--- src/rtl/uart_rx_datapath.sv ---
// 16x-oversampled UART receiver: synchronises the line, frames LSB-first bytes with optional
// parity and one or two stop bits, and presents each byte through a one-entry output register.
module uart_rx_datapath #(
    parameter int CLK_FREQ   = 50_000_000,
    parameter int BAUD_RATE  = 115200,
    parameter int OVERSAMPLE = 16,
    parameter int DATA_WIDTH = 8
) (
    input  logic                  clk,
    input  logic                  reset_n,
    input  logic                  rx_serial,
    input  logic [1:0]            parity_sel,
    input  logic                  stop_bits,
    output logic [DATA_WIDTH-1:0] rx_data,
    output logic                  rx_valid,
    input  logic                  rx_ready,
    output logic                  rx_parity_err,
    output logic                  rx_frame_err,
    output logic                  rx_overrun,
    output logic                  rx_busy
);

    localparam int DIV_RAW = CLK_FREQ / (BAUD_RATE * OVERSAMPLE);
    localparam int DIV     = (DIV_RAW < 1) ? 1 : DIV_RAW;
    localparam int DIV_W   = (DIV > 1) ? $clog2(DIV) : 1;
    localparam int SCNT_W  = $clog2(OVERSAMPLE);
    localparam int BCNT_W  = (DATA_WIDTH > 1) ? $clog2(DATA_WIDTH) : 1;

    localparam logic [DIV_W-1:0]  DIV_LAST  = DIV_W'(DIV - 1);
    localparam logic [SCNT_W-1:0] SCNT_MID  = SCNT_W'(OVERSAMPLE / 2 - 1);
    localparam logic [SCNT_W-1:0] SCNT_LAST = SCNT_W'(OVERSAMPLE - 1);
    localparam logic [BCNT_W-1:0] BCNT_LAST = BCNT_W'(DATA_WIDTH - 1);

    typedef enum logic [2:0] {
        IDLE,
        START,
        DATA,
        PARITY,
        STOP1,
        STOP2,
        DONE
    } state_t;

    state_t                state_q, state_d;
    logic                  sync1_q, sync1_d;
    logic                  sync2_q, sync2_d;
    logic                  prev_q, prev_d;
    logic [DIV_W-1:0]      div_q, div_d;
    logic [SCNT_W-1:0]     scnt_q, scnt_d;
    logic [BCNT_W-1:0]     bcnt_q, bcnt_d;
    logic [DATA_WIDTH-1:0] shift_q, shift_d;
    logic [1:0]            psel_q, psel_d;
    logic                  stop2_q, stop2_d;
    logic                  perr_q, perr_d;
    logic                  ferr_q, ferr_d;
    logic [DATA_WIDTH-1:0] rx_data_q, rx_data_d;
    logic                  rx_valid_q, rx_valid_d;
    logic                  rx_perr_q, rx_perr_d;
    logic                  rx_ferr_q, rx_ferr_d;
    logic                  rx_overrun_q, rx_overrun_d;

    logic rx_s;
    logic tick;
    logic sample;

    assign rx_s   = sync2_q;
    assign tick   = (state_q != IDLE) && (div_q == DIV_LAST);
    assign sample = tick && (scnt_q == SCNT_LAST);

    always_comb begin
        state_d      = state_q;
        sync1_d      = rx_serial;
        sync2_d      = sync1_q;
        prev_d       = sync2_q;
        div_d        = div_q;
        scnt_d       = scnt_q;
        bcnt_d       = bcnt_q;
        shift_d      = shift_q;
        psel_d       = psel_q;
        stop2_d      = stop2_q;
        perr_d       = perr_q;
        ferr_d       = ferr_q;
        rx_data_d    = rx_data_q;
        rx_valid_d   = rx_valid_q;
        rx_perr_d    = rx_perr_q;
        rx_ferr_d    = rx_ferr_q;
        rx_overrun_d = 1'b0;

        if (state_q == IDLE || tick) begin
            div_d = '0;
        end else begin
            div_d = div_q + 1'b1;
        end

        if (state_q == IDLE) begin
            scnt_d = '0;
        end else if (tick) begin
            scnt_d = (scnt_q == SCNT_LAST) ? '0 : scnt_q + 1'b1;
        end

        case (state_q)
            IDLE: begin
                // Frame format is latched here so mid-frame changes cannot corrupt the frame
                if (prev_q && !rx_s) begin
                    state_d = START;
                    psel_d  = parity_sel;
                    stop2_d = stop_bits;
                    perr_d  = 1'b0;
                    ferr_d  = 1'b0;
                    bcnt_d  = '0;
                end
            end
            START: begin
                if (tick && scnt_q == SCNT_MID) begin
                    if (rx_s) begin
                        state_d = IDLE;
                    end else begin
                        state_d = DATA;
                        scnt_d  = '0;
                    end
                end
            end
            DATA: begin
                if (sample) begin
                    shift_d = DATA_WIDTH'({rx_s, shift_q} >> 1);
                    if (bcnt_q == BCNT_LAST) begin
                        bcnt_d  = '0;
                        state_d = (psel_q == 2'b01 || psel_q == 2'b10) ? PARITY : STOP1;
                    end else begin
                        bcnt_d = bcnt_q + 1'b1;
                    end
                end
            end
            PARITY: begin
                if (sample) begin
                    perr_d  = ((^shift_q) ^ rx_s) != (psel_q == 2'b01);
                    state_d = STOP1;
                end
            end
            STOP1: begin
                if (sample) begin
                    ferr_d  = ferr_q | ~rx_s;
                    state_d = stop2_q ? STOP2 : DONE;
                end
            end
            STOP2: begin
                if (sample) begin
                    ferr_d  = ferr_q | ~rx_s;
                    state_d = DONE;
                end
            end
            DONE: begin
                state_d = IDLE;
            end
            default: begin
                state_d = IDLE;
            end
        endcase

        // A completed frame only replaces the held byte if that byte is gone or leaving now
        if (state_q == DONE) begin
            if (!rx_valid_q || rx_ready) begin
                rx_data_d  = shift_q;
                rx_perr_d  = perr_q;
                rx_ferr_d  = ferr_q;
                rx_valid_d = 1'b1;
            end else begin
                rx_overrun_d = 1'b1;
            end
        end else if (rx_valid_q && rx_ready) begin
            rx_valid_d = 1'b0;
        end
    end

    always_ff @(posedge clk or posedge reset_n) begin
        if (reset_n) begin
            state_q      <= IDLE;
            sync1_q      <= 1'b1;
            sync2_q      <= 1'b1;
            prev_q       <= 1'b1;
            div_q        <= '0;
            scnt_q       <= '0;
            bcnt_q       <= '0;
            shift_q      <= '0;
            psel_q       <= 2'b00;
            stop2_q      <= 1'b0;
            perr_q       <= 1'b0;
            ferr_q       <= 1'b0;
            rx_data_q    <= '0;
            rx_valid_q   <= 1'b0;
            rx_perr_q    <= 1'b0;
            rx_ferr_q    <= 1'b0;
            rx_overrun_q <= 1'b0;
        end else begin
            state_q      <= state_d;
            sync1_q      <= sync1_d;
            sync2_q      <= sync2_d;
            prev_q       <= prev_d;
            div_q        <= div_d;
            scnt_q       <= scnt_d;
            bcnt_q       <= bcnt_d;
            shift_q      <= shift_d;
            psel_q       <= psel_d;
            stop2_q      <= stop2_d;
            perr_q       <= perr_d;
            ferr_q       <= ferr_d;
            rx_data_q    <= rx_data_d;
            rx_valid_q   <= rx_valid_d;
            rx_perr_q    <= rx_perr_d;
            rx_ferr_q    <= rx_ferr_d;
            rx_overrun_q <= rx_overrun_d;
        end
    end

    assign rx_data       = rx_data_q;
    assign rx_valid      = rx_valid_q;
    assign rx_parity_err = rx_perr_q;
    assign rx_frame_err  = rx_ferr_q;
    assign rx_overrun    = rx_overrun_q;
    assign rx_busy       = (state_q != IDLE);

endmodule

--- config.mk ---
export PLATFORM = asap7
export DESIGN_NAME = uart_rx_datapath
export DESIGN_NICKNAME = d
export VERILOG_FILES = /design/src/rtl/uart_rx_datapath.sv
export SDC_FILE = /design/constraint.sdc
export NUM_CORES = 1
export LEC_CHECK = 0
export BUFFER_PORTS_ARGS = -buffer_cell BUFx4_ASAP7_75t_R
export CORE_ASPECT_RATIO = 2
export CORE_MARGIN = 2
export CORE_UTILIZATION = 33
export CORNER = TC
export CTS_CLUSTER_SIZE = 25
export DETAILED_ROUTE_END_ITERATION = 8
export GPL_ROUTABILITY_DRIVEN = 0
export PLACE_DENSITY_LB_ADDON = 0.25
export SETUP_SLACK_MARGIN = 2.0
export SKIP_CTS_REPAIR_TIMING = 1
export SYNTH_ARGS = -nofsm -noshare
export SYNTH_HDL_FRONTEND = slang
export SYNTH_SLANG_ARGS = --single-unit
--- constraint.sdc ---
# times in ps, capacitances in fF
create_clock -name clk -period 760 [get_ports clk]
set_clock_uncertainty 10 [all_clocks]
set_input_delay 190 -clock clk [delete_from_list [all_inputs] [get_ports clk]]
set_output_delay 190 -clock clk [all_outputs]
set_load 1 [all_outputs]
==> results of run 1 <==
[state kept, by name, summed over array words and instances, names as in the netlist, 2 cells and up]
| signal | count |
|---|---|
| psel_q | 2 |
| div_q | 5 |
| state_q | 3 |
| rx_data | 8 |
| shift_q | 8 |
| bcnt_q | 3 |
| scnt_q | 4 |
[worst max-delay path, cell delays in order (launching register included)]
cell and delay (ps):
DFFASRHQNx1 97, AND3x1 46, INVx1 35, BUFx4 40
[layout by cell type, fill, tap and decap left out, drive strengths merged]
| master | n |
|---|---|
| AOI22 | 1 |
| OR2 | 4 |
| AND2 | 10 |
| AO32 | 1 |
| OA21 | 19 |
| NOR2 | 5 |
| OR5 | 2 |
| OR4 | 2 |
| AND3 | 11 |
| BUF | 27 |
| INV | 32 |
| OAI21 | 5 |
| OA211 | 2 |
| AOI21 | 9 |
| OR3 | 11 |
| XOR2 | 4 |
| AO21 | 9 |
| XNOR2 | 10 |
| AND4 | 3 |
| DFFASRHQN | 43 |
| TIEHI | 43 |
| NAND2 | 21 |
[path summary, 6_finish.rpt]
| check | start | slack, ps | cells past startpoint | end |
|---|---|---|---|---|
| max | state_q[1] | 285 | 3 | rx_busy |
| max in group asynchronous | reset_n | 495 | 3 | sync1_q |
| min in group asynchronous | reset_n | 163 | 3 | div_q[0] |
| min | sync1_q | 36 | 1 | prev_d |
| min reg2reg | sync1_q | 36 | 1 | prev_d |
| max reg2reg | div_q[1] | 391 | 6 | bcnt_q[0] |
[per-layer routing]
metal	wire length, um	GRT usage (%)	vias to the layer above
M7	0	0	-
M6	0	0	0
M5	18	1.74	0
M4	24	1.23	15
M3	292	7.66	47
M2	185	6.18	1055
M1	-	-	763
[area by class of cell]
class                           instances  area [um^2]
Clock inverter                          1       0.0729
Clock buffer                            7        0.889
Tie cell                               43         1.88
Sequential cell                        43         16.3
Tap cell                              100         2.92
Inverter                               31         1.37
Timing Repair Buffer                   20         2.03
Fill cell                             505         53.8
Multi-Input combinational cell        129         13.3
[metrics by stage]
stage	utilization, %	hold slack [ps]	instance area [um^2]
2_1_floorplan	-	36.6	33.5
3_3_place_gp	40.8	36.7	37.8
3_5_place_dp	40.8	37.9	37.8
4_1_cts	41.8	37.0	38.7
5_1_grt	41.8	38.7	38.7
6_report	41.8	36.3	38.7
[cell families after synthesis]
logic type	after synthesis
other	1
AOI/OAI and AO/OA	46
and+or+nand+nor	69
DFF	43
xor gates and xnor gates	14
buffers and inverters	39
[power by group]
part	switching (W)	internal [W]	leakage, nW
logic	0.0000464	0.0000623	17.2
clock network	0.0000219	0.0000223	1.22
registers	0.0000178	0.0000786	6.92
total	0.0000861	0.000163	25.3
==> flow_summary_export.csv, run 1 <==
group,metric,value,unit
yosys,synth_top_area_share,51.4,%
clocking,htreeDepth,2,
routing,routed_wl,521,um
timing,finalCriticalPeriod,475,ps
yosys,syn_avg_cell_area,0.150,um^2
clocking,clockRootBuffer,"BUFx4",
floorplan,initial_core_util,34.2,%
placement,hpwl,393,um
routing,viasPerCell,5.03,
cells_and_area,antenna_cells,0,
routing,wire_per_inst,1.39,um
clocking,clk_pin_slew,24,ps
clocking,clkSinkCount,43,
placement,port_buffers,19,
grt,grt_pass1_vias,1840,
timing,tightest_slew,145,ps
grt,grt-ovfl-total,0,
yosys,synth_warnings,1,
yosys,synth_comb_area_leader,"simple AND/OR/NAND/NOR gates",
yosys,synth_top_area_cell,"DFFASRHQNx1",
timing,setup_violations,0,
routing,vias,1880,
grt,grt_pass1_wl,881,um
routing,ant_nets,0,
timing,maxSlewHeadroom,54.7,%
critical_path,cp.arrival,275,ps
clocking,cts_buffers,5,
run,drv_cap,0,
floorplan,ios,20,
cells_and_area,layout.nets,280,
timing,finalSetupTns,0,ps
yosys,synth-compound-area-share,15.3,%
timing,slew_violations,0,
yosys,yosys-top-cells-area,"DFFASRHQNx1, OA21x2, NAND2x1, XNOR2x2, INVx1",
cells_and_area,final_cells,374,
power_and_ir_drop,ir_drop,1.08,mV
yosys,synthMostInstantiatedCell,"DFFASRHQNx1",
floorplan,die_w,10.9,um
grt,grt_max_degree,44,
critical_path,end_kind,"output port",
critical_path,crit_fanout,12,
floorplan,core,92.6,um^2
cells_and_area,synthToLayoutAreaGrowth,22.2,%
yosys,synthArstFlopShare,100,%
critical_path,crit_required,560,ps
power_and_ir_drop,power.density,6440,mW/mm^2
yosys,synth_fa_ha_area_share,0,%
power_and_ir_drop,leakagePower,25.3,nW
clocking,clock_latency,58,ps
yosys,synth_cells,212,
cells_and_area,drive_above_1_share,28.8,%
yosys,synthSimpleGateAreaFrac,19.5,%
timing,post-route-period-util,62.5,%
floorplan,rows,50,
yosys,ys_seq_elements,43,
hold_path,hp-class,"reg2reg",
timing,final.setup.worst_slack,285,ps
clocking,cts_tree,"built",
placement,dp_cells,366,
routing,dr.pass1.iters,4,
timing,fmax,2.10,GHz
yosys,ys.flop_type,"DFFASRHQNx1",
outcome,outcome,"finished clean",
clocking,clk_path_buf_depth,2,
grt,grtUsageTotal,3.47,%
yosys,yosysUniqueCellTypes,25,
critical_path,start_kind,"register",
routing,drt-initial-drc-count,51,
yosys,synth_common_cells,"DFFASRHQNx1, INVx1, NAND2x1, OA21x2, OR3x1",
routing,route.detailed.drc,0,
critical_path,crit_type,"reg2out",
placement,dpl_worst_slack,349,ps
timing,hold_viol_final,0,
yosys,yosys.area_share.xor_xnor,7.08,%
yosys,ys_seq_area_share,51.4,%
floorplan,die-height,17.9,um
yosys,syn_area,31.7,um^2
timing,rsz0062_at_grt,"no",
power_and_ir_drop,p_total,0.000249,W
floorplan,dieArea,195,um^2
No activity file was read; power rests on OpenSTA's default activity.
==> inputs of run 2 (changes only) <==
--- a/config.mk
+++ b/config.mk
@@ -5,6 +5,7 @@
 export SDC_FILE = /design/constraint.sdc
 export NUM_CORES = 1
 export LEC_CHECK = 0
+export ABC_AREA = 1
 export BUFFER_PORTS_ARGS = -buffer_cell BUFx4_ASAP7_75t_R
 export CORE_ASPECT_RATIO = 2
 export CORE_MARGIN = 2
==> constraint.sdc (replaced) <==
# times in ps, capacitances in fF
create_clock -name clk -period 400 [get_ports clk]
set_clock_uncertainty 10 [all_clocks]
set_input_delay 100 -clock clk [delete_from_list [all_inputs] [get_ports clk]]
set_output_delay 100 -clock clk [all_outputs]
set_load 1 [all_outputs]
==> run 2 against run 1 <==
Compared with the run above: flip-flop and latch count unchanged; clock power is 90% higher; routed wire length rose by 17%; cell area increased by 11%; via count rose by 16%; critical path depth is the same; worst setup slack lost 230 ps; die area grew 8.3%; utilization is 0.42 points lower; sequential power increased by 78%; sequential share of layout area fell by 4.1 points; total power is 90% higher; critical endpoint unchanged; largest cell class unchanged; highest routed layer unchanged.
==> flow_summary_export.csv, run 2 <==
group,metric,value,unit
cells_and_area,final_area,42.9,um^2
cells_and_area,layout.nets,327,
power_and_ir_drop,p_int,0.000286,W
cells_and_area,final_cell_mix,"INVx1, DFFASRHQNx1, TIEHIx1, NOR2x1, NAND2x1",
critical_path,slowest_stage,"DFFASRHQNx1",
routing,routed_wl,609,um
timing,fmax,2.88,GHz
timing,rsz0062_at_grt,"no",
timing,hold_viol_final,0,
routing,wl_m2,207,um
timing,post-route-period-util,86.9,%
timing,tightest_slew,159,ps
timing,finalSetupTns,0,ps
yosys,ys_seq_elements,43,
cells_and_area,antenna_cells,0,
yosys,synth_warnings,1,
clocking,clock_latency,58,ps
critical_path,crit_type,"reg2out",
clocking,clk_path_buf_depth,2,
routing,dr.pass1.iters,4,
routing,route.detailed.drc,0,
placement,hpwl,486,um
yosys,synthMostInstantiatedCell,"INVx1",
yosys,syn_area,35.5,um^2
critical_path,crit_required,290,ps
critical_path,r2r_slack,111,ps
floorplan,die_w,11.3,um
yosys,ys.flop_type,"DFFASRHQNx1",
placement,port_buffers,19,
power_and_ir_drop,p_sw,0.000189,W
power_and_ir_drop,clock_power_share,17.7,%
floorplan,core,104,um^2
floorplan,rows,53,
floorplan,ios,20,
critical_path,cp.arrival,237,ps
clocking,cts_buffers,5,
power_and_ir_drop,leakagePower,27.7,nW
routing,viasPerCell,5.11,
power_and_ir_drop,seqPwrFrac,36.3,%
grt,grt_max_degree,35,
cells_and_area,drive_above_1_share,22.7,%
yosys,yosys-top-cells-area,"DFFASRHQNx1, NOR2x1, NAND2x1, INVx1, AO21x1",
grt,grt_pass1_wl,986,um
critical_path,crit_fanout,7,
outcome,outcome,"finished clean",
floorplan,die-height,18.7,um
hold_path,hold_depth,1,
power_and_ir_drop,combPwrFrac,46.0,%
yosys,synth_cells,255,
routing,drt-initial-drc-count,50,
power_and_ir_drop,ir_drop,2.16,mV
floorplan,dieArea,211,um^2
critical_path,slowest_delay,87,ps
timing,maxSlewHeadroom,50.4,%
clocking,htreeDepth,2,
timing,setup_violations,0,
yosys,ys_seq_area_share,46.0,%
routing,wl_m3,355,um
routing,wl_m4,28,um
power_and_ir_drop,switching_share,39.7,%
critical_path,cp_cell_sequence,"AND3x1 > INVx2 > BUFx4",
hold_path,hp-class,"reg2reg",
critical_path,worstRegToRegCells,6,
yosys,synth_top_area_share,46.0,%
clocking,clockRootBuffer,"BUFx4",
cells_and_area,synthToLayoutAreaGrowth,20.9,%
critical_path,end_kind,"output port",
yosys,synth_common_cells,"INVx1, DFFASRHQNx1, NOR2x1, NAND2x1, AO21x1",
yosys,synthArstFlopShare,100,%
floorplan,initial_core_util,34.3,%
timing,finalCriticalPeriod,347,ps
grt,grt-ovfl-total,0,
grt,grtUsageTotal,3.64,%
placement,place_area,41.9,um^2
yosys,syn_avg_cell_area,0.139,um^2
clocking,clk_pin_slew,25,ps
power_and_ir_drop,power.density,11100,mW/mm^2
yosys,synth_top_area_cell,"DFFASRHQNx1",
critical_path,start_kind,"register",
clocking,cts_tree,"built",
clocking,clkSinkCount,43,
yosys,yosysUniqueCellTypes,31,
run,drv_cap,0,
routing,wire_per_inst,1.43,um
timing,slew_violations,0,
routing,ant_nets,0,
routing,vias,2183,
grt,grt_pass1_vias,2125,
-- run 2: cell types whose count changed after synthesis, moves of 5 or more --
cell | before | now
NAND3x1 | 0 | 5
INVx2 | 0 | 7
AO21x1 | 9 | 16
AND2x2 | 10 | 4
OA21x2 | 19 | 9
NOR2x1 | 5 | 30
NAND2x1 | 21 | 29
AO21x2 | 0 | 7
OR3x1 | 11 | 6
XNOR2x2 | 10 | 3
INVx1 | 31 | 44
-- run 2: final cells by class --
class	instances	area [um^2]
clock buffer	7	0.889
fill	568	60.7
tie	43	1.88
clock inverter	1	0.0729
timing repair buffer	20	2.03
multi-input combinational	156	16.3
sequential	43	16.3
tap	106	3.09
inverter	51	2.35
-- run 2: path summary, 6_finish.rpt --
check | start | endpoint
max | state_q[1] | rx_busy
min | sync1_q | prev_d
max reg2reg | state_q[2] | shift_q[6]
min reg2reg | sync1_q | prev_d
max in group asynchronous | reset_n | bcnt_q[2]
min in group asynchronous | reset_n | scnt_q[2]
-- run 2: logic make-up after synthesis --
logic type             synth area share [%]
AND/OR/NAND/NOR                        27.4
buffers and inverters                  8.01
AO/OA/AOI/OAI                          14.9
flip-flops                             46.0
XOR/XNOR                               3.62
other                                 0.123
-- run 2: critical path: cells and delay by family, from the launching register on --
family                 cells  cell delay [ps]
buffers and inverters      2               53
AND/OR/NAND/NOR            1               40
flip-flops                 1               87
-- run 2: per-layer routing --
metal / vias to the layer above / share of wire [%] / track usage [%]
M5: 0 / 2.8 / 1.30
M3: 63 / 58 / 8.72
M6: 0 / 0 / 0
M1: 876 / - / -
M7: - / 0 / 0
M4: 13 / 4.6 / 1.03
M2: 1231 / 34 / 6.37
-- run 2: metrics by stage --
step | cells | total power [W] | worst slack (ps) | util (%) | hold slack (ps)
finish | 427 | 0.000475 | 52.6 | 41.4 | 36.4
floorplan | 297 | 0.000346 | 121 | - | 36.6
global placement | 419 | 0.000395 | 116 | 40.5 | 37.3
detailed placement | 419 | 0.000395 | 117 | 40.5 | 37.8
global route | 427 | 0.000496 | 43.2 | 41.4 | 34.6
CTS | 427 | 0.000480 | 49.9 | 41.4 | 36.7
-- run 2: power by group through the flow --
| stage | Clock (W) | Combinational, W | Sequential (W) |
|---|---|---|---|
| after floorplan | 0 | 0.000173 | 0.000173 |
| after global placement | 0 | 0.000219 | 0.000176 |
| after detailed placement | 0 | 0.000220 | 0.000176 |
| after CTS | 0.0000862 | 0.000221 | 0.000173 |
| after global routing | 0.0000898 | 0.000231 | 0.000175 |
| final | 0.0000838 | 0.000218 | 0.000172 |
